==> src/rtl/param_loader_pkg.sv <==
// Shared types and constants for the parameter-bank frame loader.
package param_loader_pkg;

    typedef enum logic [2:0] {
        IDLE,
        GET_SEL,
        GET_VAL,
        GET_CHK,
        COMMIT
    } state_t;

    localparam logic [7:0] HDR_BYTE = 8'hA5;
    localparam int         SEL_W    = 3;
    localparam int         VAL_W    = 8;
    localparam int         N_PARAMS = 8;

    function automatic logic [7:0] frame_chk(input logic [SEL_W-1:0] sel,
                                             input logic [VAL_W-1:0] val);
        return HDR_BYTE ^ {{(8-SEL_W){1'b0}}, sel} ^ val;
    endfunction

endpackage

==> src/rtl/param_loader_gap.sv <==
// Inter-byte gap counter; expired flags the cycle whose edge would reach the limit.
// Counter reaches the limit at most once before the owner leaves the frame, so it never wraps.
module gap_timer #(
    parameter int TIMEOUT_CYCLES = 100000
) (
    input  logic clk,
    input  logic rst,
    input  logic clr,
    input  logic en,
    output logic expired
);

    localparam int            CW   = $clog2(TIMEOUT_CYCLES + 1);
    localparam logic [CW-1:0] LAST = CW'(TIMEOUT_CYCLES - 1);

    logic [CW-1:0] cnt;

    always_ff @(posedge clk or posedge rst) begin
        if (rst) begin
            cnt <= '0;
        end else if (clr) begin
            cnt <= '0;
        end else if (en) begin
            cnt <= cnt + CW'(1);
        end
    end

    assign expired = en && (cnt == LAST);

endmodule

==> src/rtl/param_loader.sv <==
// Parses A5/SEL/VALUE/CHK frames and issues one-cycle program strobes to the bank.
// rx_ready drops only during the COMMIT cycle; all outputs are registered.
module param_loader
    import param_loader_pkg::*;
#(
    parameter int TIMEOUT_CYCLES = 100000
) (
    input  logic             clk,
    input  logic             rst,
    input  logic [7:0]       rx_data,
    input  logic             rx_valid,
    output logic             rx_ready,
    output logic [SEL_W-1:0] param_sel,
    output logic [VAL_W-1:0] param_value,
    output logic             param_program,
    output logic [N_PARAMS-1:0] programmed_mask,
    output logic [7:0]       err_count,
    output logic             busy
);

    state_t           state, next_state;
    logic             accept;
    logic             in_frame;
    logic             gap_expired;
    logic             timeout;
    logic             err_evt;
    logic [SEL_W-1:0] sel_q;
    logic [VAL_W-1:0] val_q;

    assign accept   = rx_valid && rx_ready;
    assign in_frame = (state == GET_SEL) || (state == GET_VAL) || (state == GET_CHK);
    // An accepted byte on the limit cycle clears the timer and beats the timeout.
    assign timeout  = gap_expired && !accept;

    gap_timer #(
        .TIMEOUT_CYCLES(TIMEOUT_CYCLES)
    ) u_gap (
        .clk    (clk),
        .rst    (rst),
        .clr    (accept || !in_frame),
        .en     (in_frame),
        .expired(gap_expired)
    );

    always_ff @(posedge clk or posedge rst) begin
        if (rst) begin
            state <= IDLE;
        end else begin
            state <= next_state;
        end
    end

    always_comb begin
        next_state = state;
        err_evt    = 1'b0;
        case (state)
            IDLE: begin
                if (accept && rx_data == HDR_BYTE) next_state = GET_SEL;
            end
            GET_SEL: begin
                if (accept) begin
                    if (rx_data[7:SEL_W] != '0) begin
                        err_evt    = 1'b1;
                        next_state = IDLE;
                    end else begin
                        next_state = GET_VAL;
                    end
                end else if (timeout) begin
                    err_evt    = 1'b1;
                    next_state = IDLE;
                end
            end
            GET_VAL: begin
                if (accept) begin
                    next_state = GET_CHK;
                end else if (timeout) begin
                    err_evt    = 1'b1;
                    next_state = IDLE;
                end
            end
            GET_CHK: begin
                if (accept) begin
                    if (rx_data == frame_chk(sel_q, val_q)) begin
                        next_state = COMMIT;
                    end else begin
                        err_evt    = 1'b1;
                        next_state = IDLE;
                    end
                end else if (timeout) begin
                    err_evt    = 1'b1;
                    next_state = IDLE;
                end
            end
            COMMIT:  next_state = IDLE;
            default: next_state = IDLE;
        endcase
    end

    always_ff @(posedge clk or posedge rst) begin
        if (rst) begin
            sel_q <= '0;
            val_q <= '0;
        end else begin
            if (accept && state == GET_SEL) sel_q <= rx_data[SEL_W-1:0];
            if (accept && state == GET_VAL) val_q <= rx_data;
        end
    end

    always_ff @(posedge clk or posedge rst) begin
        if (rst) begin
            rx_ready        <= 1'b1;
            busy            <= 1'b0;
            param_program   <= 1'b0;
            param_sel       <= '0;
            param_value     <= '0;
            programmed_mask <= '0;
            err_count       <= '0;
        end else begin
            rx_ready      <= (next_state != COMMIT);
            busy          <= (next_state != IDLE);
            param_program <= (state == COMMIT);
            if (state == COMMIT) begin
                param_sel   <= sel_q;
                param_value <= val_q;
            end
            // Mask follows the strobe by one cycle.
            if (param_program) programmed_mask[param_sel] <= 1'b1;
            if (err_evt && err_count != 8'hFF) err_count <= err_count + 8'd1;
        end
    end

endmodule

==> config.mk <==
export PLATFORM = asap7
export DESIGN_NAME = param_loader
export DESIGN_NICKNAME = d
export VERILOG_FILES = /design/src/rtl/param_loader_pkg.sv /design/src/rtl/param_loader_gap.sv /design/src/rtl/param_loader.sv
export SDC_FILE = /design/constraint.sdc
export NUM_CORES = 1
export LEC_CHECK = 0
export BUFFER_PORTS_ARGS = -buffer_cell BUFx2_ASAP7_75t_R
export CAP_MARGIN = 25
export CORE_ASPECT_RATIO = 0.75
export CORE_MARGIN = 1.5
export CORE_UTILIZATION = 25
export CORNER = BC
export CTS_BUF_LIST = BUFx4_ASAP7_75t_R
export CTS_CLUSTER_DIAMETER = 8
export DETAILED_ROUTE_END_ITERATION = 12
export GPL_TIMING_DRIVEN = 0
export HOLD_SLACK_MARGIN = 3.0
export PLACE_DENSITY = 0.45
export SETUP_SLACK_MARGIN = 40.0
export SLEW_MARGIN = 40
export SYNTH_ARGS = -nofsm -noshare
export SYNTH_HDL_FRONTEND = slang
export SYNTH_SLANG_ARGS = --single-unit
==> constraint.sdc <==
# times in ps, capacitances in fF
create_clock -name clk -period 290 [get_ports clk]
set_clock_uncertainty 10 [all_clocks]
set_input_delay 58 -clock clk [delete_from_list [all_inputs] [get_ports clk]]
set_output_delay 58 -clock clk [all_outputs]
set_load 2 [all_outputs]
# Yosys cells after proc, flatten, opt, wreduce, memory -nomap -nowiden
# Index checks and enable logic that the tools add are counted.
[word_totals]
reg_bits = 61
inputBits = 11
[classes]
eq_ne = 9
reduce_logical = 17
bitwise = 3
magnitude_cmp = 2
n_addsub = 2
muxes = 19
[ops]
columns = ["cell", "n"]
rows = [
  ["2-to-1 mux 17 bit", 2],
  ["2-to-1 mux 3 bit", 6],
  ["adder 17 x 1 -> 17 bit, second input constant", 1],
  ["equality test 17 bit, second input constant", 1],
  ["case mux 3 bit (4 select lines)", 1],
  ["adder 8 x 1 -> 8 bit, second input constant", 1],
  ["equality test 8 bit", 1],
  ["equality test 8 bit, second input constant", 1],
  ["logical AND 1 bit", 8],
  ["inequality test 8 bit, second input constant", 1],
  ["bitwise OR 8 bit", 1],
  ["XOR 8 bit", 1],
  ["2-to-1 mux 1 bit", 7],
  ["equality test 3 x 2 -> 1 bit, second input constant", 2],
  ["nonzero test 5 bit", 1],
  ["< comparator 3 x 4 -> 1 bit, second input constant", 1],
  ["inverter 2 -> 4 bit", 1],
  ["demux 1 bit (select 3 bit)", 1],
  ["equality test 3 x 1 -> 1 bit, second input constant", 1],
  ["equality test 3 bit, second input constant", 1],
  ["greater-or-equal comparator 3 x 1 -> 1 bit, second input constant", 1],
  ["zero test 3 bit", 1],
  ["logical OR 1 bit", 3],
  ["inequality test 3 bit, second input constant", 1],
  ["5 further kinds", 6],
]

# Depth between registers and ports, before layout
# Gate-level depths: netlist of the first run.
[logic_depth]
ltp_word = 9
mapped_depth = 8
ltp_nobuf = 6

# Modules after synthesis
# Synthesis of the first run repeated with hierarchy kept, for this count alone.
[unflattened]
hier_cells = 297
hier_area_um2 = 44.877
[modules_own_cells]
columns = ["mod", "seq_area_each_um2", "n_inst", "area_each_um2", "cells_per_inst"]
rows = [
  ["param_loader", 16.680, 1, 31.814, 213],
  ["gap_timer", 6.444, 1, 13.064, 84],
]

# Least setup slack after synthesis of the first run
# Ideal clock, no wire load.
[synth_timing]
path_type = "register to register"
from = "register u_gap.cnt[0]"
to = "register u_gap.cnt[16]"
arrival_ps = 237.8
stages_incl_launch_ff = 7
setup_slack_ps = 27.6
period_less_slack_ps = 262.4
path_buffers = 0
path_cell_list = "DFFASRHQNx1 -> OR5x1 -> OR5x1 -> OR3x1 -> OR4x1 -> XOR2x2 -> AND2x4"
[synth_via]
elab_chain_cells = 3
[synth_rtl]
columns = ["item", "line_no", "rtl"]
rows = [
  ["start: declaration", "param_loader_gap.sv:16", "logic [CW-1:0] cnt;"],
  ["start signal: assignment", "param_loader_gap.sv:24", "cnt <= cnt + CW'(1);"],
  ["adder 17 x 1 -> 17 bit", "param_loader_gap.sv:24", ""],
  ["2-to-1 mux 17 bit", "param_loader_gap.sv:23", "end else if (en) begin"],
  ["2-to-1 mux 17 bit", "param_loader_gap.sv:21", "end else if (clr) begin"],
]
# No other way between the ends. The select of a mux whose other input is x is not followed.
# A chain may end at the register's enable or synchronous reset.

# Worst setup path after layout of the first run
[layout_timing]
from = "register u_gap.cnt[1]"
to = "register u_gap.cnt[16]"
# Same word-level chain as after synthesis.

==> results of run 1 <==
[layer usage]
metal | track usage, % | share of wire (%)
M2 | 10.4 | 49
M3 | 7.04 | 41
M4 | 2.29 | 7.1
M5 | 1.33 | 3.3
M6 | 0 | 0
M7 | 0 | 0
[critical path: cells and delay by family (launching register included)]
kind             cells  cell delay (ps)
AND/OR/NAND/NOR      5              156
flip-flops           1               43
XOR/XNOR             1               26
[how the worst min path moves through the flow]
stage | start | end | slack [ps] | cells past startpoint
4_1_cts | rst | u_gap.cnt[10] | 11 | 3
6_report | rst | u_gap.cnt[6] | 12 | 3
3_5_place_dp | programmed_mask[2] | programmed_mask[2] | 28 | 1
3_3_place_gp | programmed_mask[1] | programmed_mask[1] | 27 | 1
5_1_grt | rst | programmed_mask[5] | 10 | 3
2_1_floorplan | programmed_mask[1] | programmed_mask[1] | 26 | 1
[where the power goes]
part	internal, W	switching, W	total, W
Combinational	0.0000270	0.0000283	0.0000553
Sequential	0.000204	0.00000557	0.000209
Clock	0.0000859	0.000129	0.000215
[cell type report]
| class | count | area (um^2) |
|---|---|---|
| Fill cell | 867 | 119 |
| Sequential cell | 61 | 23.1 |
| Multi-Input combinational cell | 195 | 20.1 |
| Timing Repair Buffer | 53 | 4.69 |
| Tie cell | 61 | 2.67 |
| Tap cell | 84 | 2.45 |
| Inverter | 40 | 1.78 |
| Clock buffer | 9 | 0.919 |
| Buffer | 9 | 0.671 |
| Clock inverter | 7 | 0.525 |
[flip-flops by register name (all words and copies together), names as in the netlist]
name / count
param_sel: 3
state: 3
programmed_mask: 8
err_count: 8
sel_q: 3
param_value: 8
rx_ready: 1
param_program: 1
busy: 1
u_gap.cnt: 17
val_q: 8
[per-stage QoR]
step / instance area, um^2 / cells / setup TNS, ps / worst slack, ps
final: 56.9 / 519 / 0 / 41.5
after global routing: 56.9 / 519 / 0 / 35.5
after CTS: 56.6 / 516 / 0 / 38.0
after detailed placement: 54.5 / 493 / 0 / 16.6
after global placement: 53.6 / 490 / -6.92 / -6.92
after floorplan: 48.2 / 366 / 0 / 28.5
[cell families (layout without fill, tap and decap cells)]
kind of cell | count (synthesis) | after routing | synth area share (%)
AOI/OAI and AO/OA | 42 | 42 | 10.5
DFF | 61 | 61 | 50.7
other | 1 | 61 | 0.0959
buffers and inverters | 49 | 118 | 5.27
xor gates and xnor gates | 18 | 18 | 6.33
and+or+nand+nor | 135 | 135 | 27.1
[what timing repair did]
item	4_1_cts	5_1_grt
setup buffers	7	3
hold endpoints to repair	0	0
resized for setup	3	1
pin swaps	3	1
endpoints found under the setup margin	9	5
[cells in the mapped netlist, drive strengths merged]
cell,number
OR3,15
DFFASRHQN,61
NOR3,1
AO21,4
OR4,11
OA21,28
OR2,12
TIEHI,1
AND2,8
AO31,1
OA211,2
AO221,1
OAI21,3
AND5,1
AND4,7
XOR2,6
XNOR2,12
NAND2,48
OR5,5
BUF,9
AOI221,3
INV,40
NOR2,5
AND3,22
==> reports/qor.csv, run 1 <==
metric,value,unit
status,completed,
hold slack,12.5,ps
Gate Count Post-Synth,306,
top post-synthesis cells by area,"DFFASRHQNx1 (51%), NAND2x1 (9.2%), OA21x2 (6.3%)",
CP Cell Sequence,"OR5x2, OR5x1, OR3x1, OR4x1, XOR2x2, AND2x4",
Yosys cell types,25,
Slew Limit Fails,0,
final WL,921,um
die width,18.6,um
"Largest stage delay, worst path",47,ps
CTS Buffer Depth,2,
share of the synthesized area in the top cell type,50.7,%
initial core utilization,25.9,%
hold buffers post-CTS,0,
Critical Path AT,273,ps
peak supply drop,0.00276,V
Core Box Area,176,um^2
synthesis-to-layout area growth,24.7,%
Mapped Avg Cell Area,0.149,um^2
Die Area,273,um^2
clk root buf,BUFx4,
H-tree level count,3,
overall power,0.000480,W
antenna fix cells,0,
pin count of the biggest net entering global routing,25,
DR pass1 iterations,2,
Nets,441,
RD Place Congestion,0.504,
Worst-Margin Slew,43.1,ps
RSZ-0062 raised after global routing,true,
flop and latch count out of synthesis,61,
Power Dens Cells,8430,nW/um^2
r2r startpoint,u_gap.cnt[1],
fin crit period,249,ps
largest area contributor in the netlist,DFFASRHQNx1,
vias in the first global route,2933,
fin crit share,85.7,%
final hold violations,0,
DRC Markers,0,
yosys synthesis warning count,1,
r2r setup slk,41,ps
routed via count,3062,
CP required,314,ps
Worst-Skew Late Latency,47,ps
gr ovfl total,0,
Max-cap violations,0,
# IOs,41,
Final Util,32.3,%
Hold Path Class,input port to asynchronous set/reset pin,
P_leak,30.8,nW
most frequent cells in the layout,"DFFASRHQNx1 (61), TIEHIx1 (61), BUFx2 (48), NAND2x1 (48), INVx1 (38)",
clk sink count,61,
final antenna-violating net count,0,
FP Rows,42,
Total GRT Usage,4.26,%
Routed WL per cell,1.77,um
CTS clock-pin slew for the worst setup and hold paths,18,ps
DR vias/cell,5.90,
Critical R2R Capture,u_gap.cnt[16],
fmax,4.02,GHz
Critical Path Start,u_gap.cnt[1],
capture point of the critical path,u_gap.cnt[16],
Die Span Y,14.7,um
post-detail-place hpwl,680,um
CTS Buf Count,9,
share of cells above drive strength 1,34.7,%
CP Max Fanout,6,
routed wl M3,377,um
Post-Syn Area,45.6,um^2
global-route wire length before repair,1470,um
PortBufs,40,
Critical-path top delay cell,OR5x2,
M4 WL,65,um
starting DRC count in detailed routing,44,
Crit Path Class,flip-flop to flip-flop,
M2 Wirelength,448,um
# setup viols final,0,
R2R cell count,6,
crit end category,flip-flop,
Rel. slew slack,86.5,%
register area share after synthesis,50.7,%
Startpoint Class,flip-flop,
CTS tree,built,
Power figures use the tool's default switching activity.
==> run 2: changes to the inputs <==
--- a/config.mk
+++ b/config.mk
@@ -9,16 +9,18 @@
 export CAP_MARGIN = 25
 export CORE_ASPECT_RATIO = 0.75
 export CORE_MARGIN = 1.5
-export CORE_UTILIZATION = 25
+export CORE_UTILIZATION = 60
 export CORNER = BC
 export CTS_BUF_LIST = BUFx4_ASAP7_75t_R
 export CTS_CLUSTER_DIAMETER = 8
 export DETAILED_ROUTE_END_ITERATION = 12
 export GPL_TIMING_DRIVEN = 0
 export HOLD_SLACK_MARGIN = 3.0
-export PLACE_DENSITY = 0.45
+export PLACE_DENSITY = 0.85
 export SETUP_SLACK_MARGIN = 40.0
 export SLEW_MARGIN = 40
 export SYNTH_ARGS = -nofsm -noshare
 export SYNTH_HDL_FRONTEND = slang
+export SYNTH_HIERARCHICAL = 1
+export SYNTH_MINIMUM_KEEP_SIZE = 0
 export SYNTH_SLANG_ARGS = --single-unit
==> run 2 against run 1 <==
Sequential share of layout area rose by 1.3 points. Cell count fell by 6.7%. Worst setup slack improved by 0.14 ps. Die area fell by 50%. Critical path depth rose by 2. Global-route usage rose by 3.3 points. Combinational power rose to 2.5 times the previous value. Critical path type unchanged. Largest cell class unchanged.
==> reports/qor.csv, run 2 <==
metric,value,unit
status,completed,
Die Span Y,10.5,um
final antenna-violating net count,0,
fin crit period,248,ps
share of cells above drive strength 1,32.1,%
CTS tree,built,
flop and latch count out of synthesis,61,
gr ovfl total,0,
Worst-Skew Late Latency,46,ps
Gate Count Post-Synth,297,
CP Max Fanout,8,
CTS Buffer Depth,2,
fin crit share,85.7,%
die width,13.0,um
Total GRT Usage,7.59,%
crit-path leading delay family,simple AND/OR/NAND/NOR gates,
placed insts,450,
Rel. slew slack,52.7,%
Routed WL per cell,1.68,um
post-detail-place hpwl,583,um
CTS Buf Count,9,
top post-synthesis cells by count,"DFFASRHQNx1 (61), INVx1 (48), NAND2x1 (39)",
Slew Limit Fails,0,
initial core utilization,62.0,%
clk root buf,BUFx4,
largest register by flop count,u_gap/cnt,
DR vias/cell,6.47,
most common cell in the netlist,DFFASRHQNx1,
share of the synthesized area in the top cell type,51.5,%
crit end category,flip-flop,
DR pass1 iterations,2,
global-route wire length before repair,1340,um
RSZ-0062 raised after global routing,true,
P_leak,28.7,nW
routed wl M3,397,um
CP required,312,ps
CP bufs+invs,1,
Critical Path AT,270,ps
Startpoint Class,flip-flop,
M4 WL,94,um
routed via count,3132,
yosys synthesis warning count,33,
Mapped Avg Cell Area,0.151,um^2
max reg flops,17,
Non-Filler Instances,484,
Nets,436,
Die Area,136,um^2
starting DRC count in detailed routing,96,
DRC Markers,0,
H-tree level count,3,
Post-Syn Area,44.9,um^2
most frequent cells in the layout,"DFFASRHQNx1 (61), TIEHIx1 (61), INVx1 (47), BUFx2 (46), NAND2x1 (38)",
peak supply drop,0.00523,V
clk sink count,61,
vias in the first global route,2878,
CP Cell Sequence,"XOR2x2, XNOR2x1, OR5x1, OR4x1, AO222x2, BUFx6f, AND4x1, XNOR2x1",
Critical-path top delay cell,DFFASRHQNx1,
Worst-Margin Slew,151,ps
top post-synthesis cells by area,"DFFASRHQNx1 (52%), NAND2x1 (7.6%), OA21x2 (5.2%)",
final hold violations,0,
Crit Path Class,flip-flop to flip-flop,
Hold Path Class,input port to flip-flop,
hold buffers post-CTS,0,
Power Dens Cells,11100,nW/um^2
Max-cap violations,0,
M2 Wirelength,299,um
Async SR Flop Fraction,100,%
Core Box Area,72.4,um^2
Most used DFF post-synth,DFFASRHQNx1,
fmax,4.03,GHz
CTS clock-pin slew for the worst setup and hold paths,16,ps
synthesis-to-layout area growth,22.8,%
FP Rows,27,
RD Place Congestion,0.572,
Fin Setup TNS,0,ps
register area share after synthesis,51.5,%
final WL,811,um
most frequent CP cell,XNOR2x1,
Yosys cell types,28,
largest area contributor in the netlist,DFFASRHQNx1,
PortBufs,40,
pin count of the biggest net entering global routing,45,
# IOs,41,
"Largest stage delay, worst path",51,ps
antenna fix cells,0,
# setup viols final,0,
-- run 2: cell count changes after synthesis, moves of 5 or more --
cell	change
NAND2x1	-9
XNOR2x1	+8
AOI21x1	+5
OR2x2	-9
INVx1	+8
OAI21x1	+7
XNOR2x2	-7
AND3x1	-10
OA21x2	-5
-- run 2: path summary, 6_finish.rpt --
check | from | endpoint | slack (ps) | cells past startpoint
hold reg to reg | programmed_mask[6] | programmed_mask[6] | 28 | 1
min in group asynchronous | rst | u_gap/cnt[1] | 28 | 2
max in group asynchronous | rst | rx_ready | 177 | 2
setup / recovery | sel_q[0] | err_count[2] | 42 | 8
setup reg to reg | sel_q[0] | err_count[2] | 42 | 8
hold / removal | rx_data[3] | val_q[3] | 19 | 2
-- run 2: logic make-up after synthesis --
family,count (synthesis),share of synthesized area (%)
and+or+nand+nor,111,23.2
AOI/OAI and AO/OA,48,11.9
DFF,61,51.5
other,2,0.195
buffers and inverters,56,6.14
xor gates and xnor gates,19,7.05
-- run 2: power by group --
group | internal [W] | switching, W
registers | 0.000239 | 0.0000256
clock network | 0.0000852 | 0.000123
logic | 0.0000802 | 0.0000604
-- run 2: final cells by class --
type / instances / area (um^2)
clock buffer: 9 / 0.919
tap: 54 / 1.57
timing repair buffer: 58 / 4.49
tie: 61 / 2.67
sequential: 61 / 23.1
clock inverter: 7 / 0.510
buffer: 8 / 0.671
inverter: 48 / 2.11
multi-input combinational: 178 / 19.0
fill: 367 / 17.3
-- run 2: repair_timing --
action                                  CTS  global route
pin swaps                                 1             1
endpoints found under the setup margin    8             8
setup buffers                             9             9
resized for setup                         2             0
endpoints found under the hold margin     0             0
-- run 2: routing by layer --
| metal | part of all wire (%) | up-vias | GRT usage, % |
|---|---|---|---|
| M4 | 12 | 32 | 3.48 |
| M2 | 37 | 1723 | 17.6 |
| M3 | 49 | 210 | 14.6 |
| M5 | 2.5 | 0 | 1.57 |
| M7 | 0 | - | 0 |
| M1 | - | 1167 | - |
| M6 | 0 | 0 | 0 |
-- run 2: stage by stage --
stage	area (um^2)	total power (W)	setup slack, ps	util, %	hold WS [ps]
2_1_floorplan	47.5	0.000380	39.9	-	25.9
3_3_place_gp	52.0	0.000398	32.3	71.8	27.2
6_report	55.1	0.000614	41.6	76.1	19.3
3_5_place_dp	52.0	0.000400	30.4	71.8	27.1
4_1_cts	54.3	0.000613	40.5	75.0	18.5
5_1_grt	55.1	0.000634	38.2	76.1	17.0
==> run 3: changes to the inputs <==
--- a/config.mk
+++ b/config.mk
@@ -16,7 +16,7 @@
 export DETAILED_ROUTE_END_ITERATION = 12
 export GPL_TIMING_DRIVEN = 0
 export HOLD_SLACK_MARGIN = 3.0
-export PLACE_DENSITY = 0.85
+export PLACE_DENSITY_LB_ADDON = 0.2
 export SETUP_SLACK_MARGIN = 40.0
 export SLEW_MARGIN = 40
 export SYNTH_ARGS = -nofsm -noshare
==> run 3 against run 2 <==
Non-clock buffer count rose by 1. Clock power rose by 5%. Register-to-register slack barely moved. Fmax rose by 0.37%. Largest power group unchanged. Cell count rose by 0.21%.
==> reports/qor.csv, run 3 (synthesis gave the netlist of run 2 again) <==
metric,value,unit
RD Place Congestion,0.562,
RSZ-0062 raised after global routing,false,
CTS clock-pin slew for the worst setup and hold paths,16,ps
Slew Limit Fails,0,
max reg flops,17,
"Largest stage delay, worst path",49,ps
final WL,826,um
largest register by flop count,u_gap/cnt,
CP required,311,ps
Power Dens Cells,11300,nW/um^2
CTS tree,built,
initial core utilization,62.0,%
CTS Buf Count,9,
gr ovfl total,0,
crit-path leading delay family,simple AND/OR/NAND/NOR gates,
fmax,4.04,GHz
share of cells above drive strength 1,32.5,%
starting DRC count in detailed routing,104,
clk sink count,61,
clk root buf,BUFx4,
Die Area,136,um^2
DR vias/cell,6.43,
most frequent CP cell,XNOR2x1,
Max-cap violations,0,
Total GRT Usage,7.50,%
CTS Buffer Depth,2,
placed insts,450,
Startpoint Class,flip-flop,
FP Rows,27,
final hold violations,0,
global-route wire length before repair,1330,um
P_leak,29.0,nW
# setup viols final,0,
Core Box Area,72.4,um^2
DR pass1 iterations,4,
crit end category,flip-flop,
CP Cell Sequence,"XOR2x2, XNOR2x1, OR5x1, OR4x1, AO222x2, BUFx6f, AND3x4, XNOR2x1",
Rel. slew slack,52.6,%
peak supply drop,0.00427,V
Nets,437,
post-detail-place hpwl,598,um
PortBufs,40,
Critical Path AT,269,ps
Routed WL per cell,1.70,um
Die Span Y,10.5,um
vias in the first global route,2801,
Critical-path top delay cell,DFFASRHQNx1,
Crit Path Class,flip-flop to flip-flop,
antenna fix cells,0,
final antenna-violating net count,0,
fin crit period,247,ps
Non-Filler Instances,485,
placed instance area,52.0,um^2
Fin Setup TNS,0,ps
die width,13.0,um
H-tree level count,3,
Reg area,23.1,um^2
DRC Markers,0,
Final Util,76.5,%
area taken by multi-input logic gates,19.2,um^2
routed via count,3120,
setup slack after layout,42.5,ps
most frequent cells in the layout,"DFFASRHQNx1 (61), TIEHIx1 (61), INVx1 (47), BUFx2 (46), NAND2x1 (38)",
Hold Path Class,input port to flip-flop,
Worst-Margin Slew,152,ps
status,completed,
pre-CTS setup slack,30.0,ps
CP Max Fanout,7,
fin crit share,85.3,%
fill count,366,
synthesis-to-layout area growth,23.4,%
hold buffers post-CTS,0,
CP bufs+invs,1,
post-route cell area,55.4,um^2
pin count of the biggest net entering global routing,45,
# IOs,41,
Worst-Skew Late Latency,46,ps
[run 3: changes by cell type in the layout (fill, tap and decap cells not counted), sizes merged]
cell,change
BUF,+2
INV,-1
[run 3: repair_timing]
item | CTS | global route
setup endpoints to repair | 8 | 5
resized for setup | 2 | 1
setup buffers | 10 | 9
pin swaps | 1 | 4
hold endpoints to repair | 0 | 0
[run 3: routing by layer]
layer	wire, um	track usage (%)	vias up
M3	393	14.1	234
M7	0	0	-
M2	310	18.3	1687
M4	106	2.60	33
M5	15	1.81	0
M6	0	0	0
M1	-	-	1166
[run 3: cell type report]
type | count | area share [%]
well taps | 54 | 2.84
clock inverters | 6 | 0.869
flip-flops and latches | 61 | 41.7
tie cells | 61 | 4.82
inverters | 48 | 3.82
clock buffers | 10 | 1.84
plain buffers | 8 | 1.21
multi-input cells | 178 | 34.6
repair buffers | 59 | 8.27
[run 3: path summary, 6_finish.rpt]
kind                                         start            endpoint  slack, ps  cells after the start
max in group asynchronous                      rst            rx_ready        170                      2
worst max-delay path                      sel_q[0]        err_count[6]         43                      8
worst min register to register  programmed_mask[4]  programmed_mask[4]         27                      1
worst max register to register            sel_q[0]        err_count[6]         43                      8
min in group asynchronous                      rst       u_gap/cnt[10]         26                      2
worst min-delay path                    rx_data[5]            val_q[5]         20                      2
[run 3: report_power, final]
group / switching [W] / leakage [nW] / total [W] / internal (W)
Combinational: 0.0000624 / 21.4 / 0.000145 / 0.0000823
Clock: 0.000125 / 1.10 / 0.000219 / 0.0000935
Sequential: 0.0000254 / 6.54 / 0.000265 / 0.000239
Total: 0.000213 / 29.0 / 0.000628 / 0.000415
[run 3: metrics by stage]
step | total power (W) | hold slack (ps)
2_1_floorplan | 0.000380 | 25.9
3_3_place_gp | 0.000398 | 27.0
3_5_place_dp | 0.000400 | 27.1
4_1_cts | 0.000625 | 19.3
5_1_grt | 0.000646 | 18.0
6_report | 0.000628 | 19.8
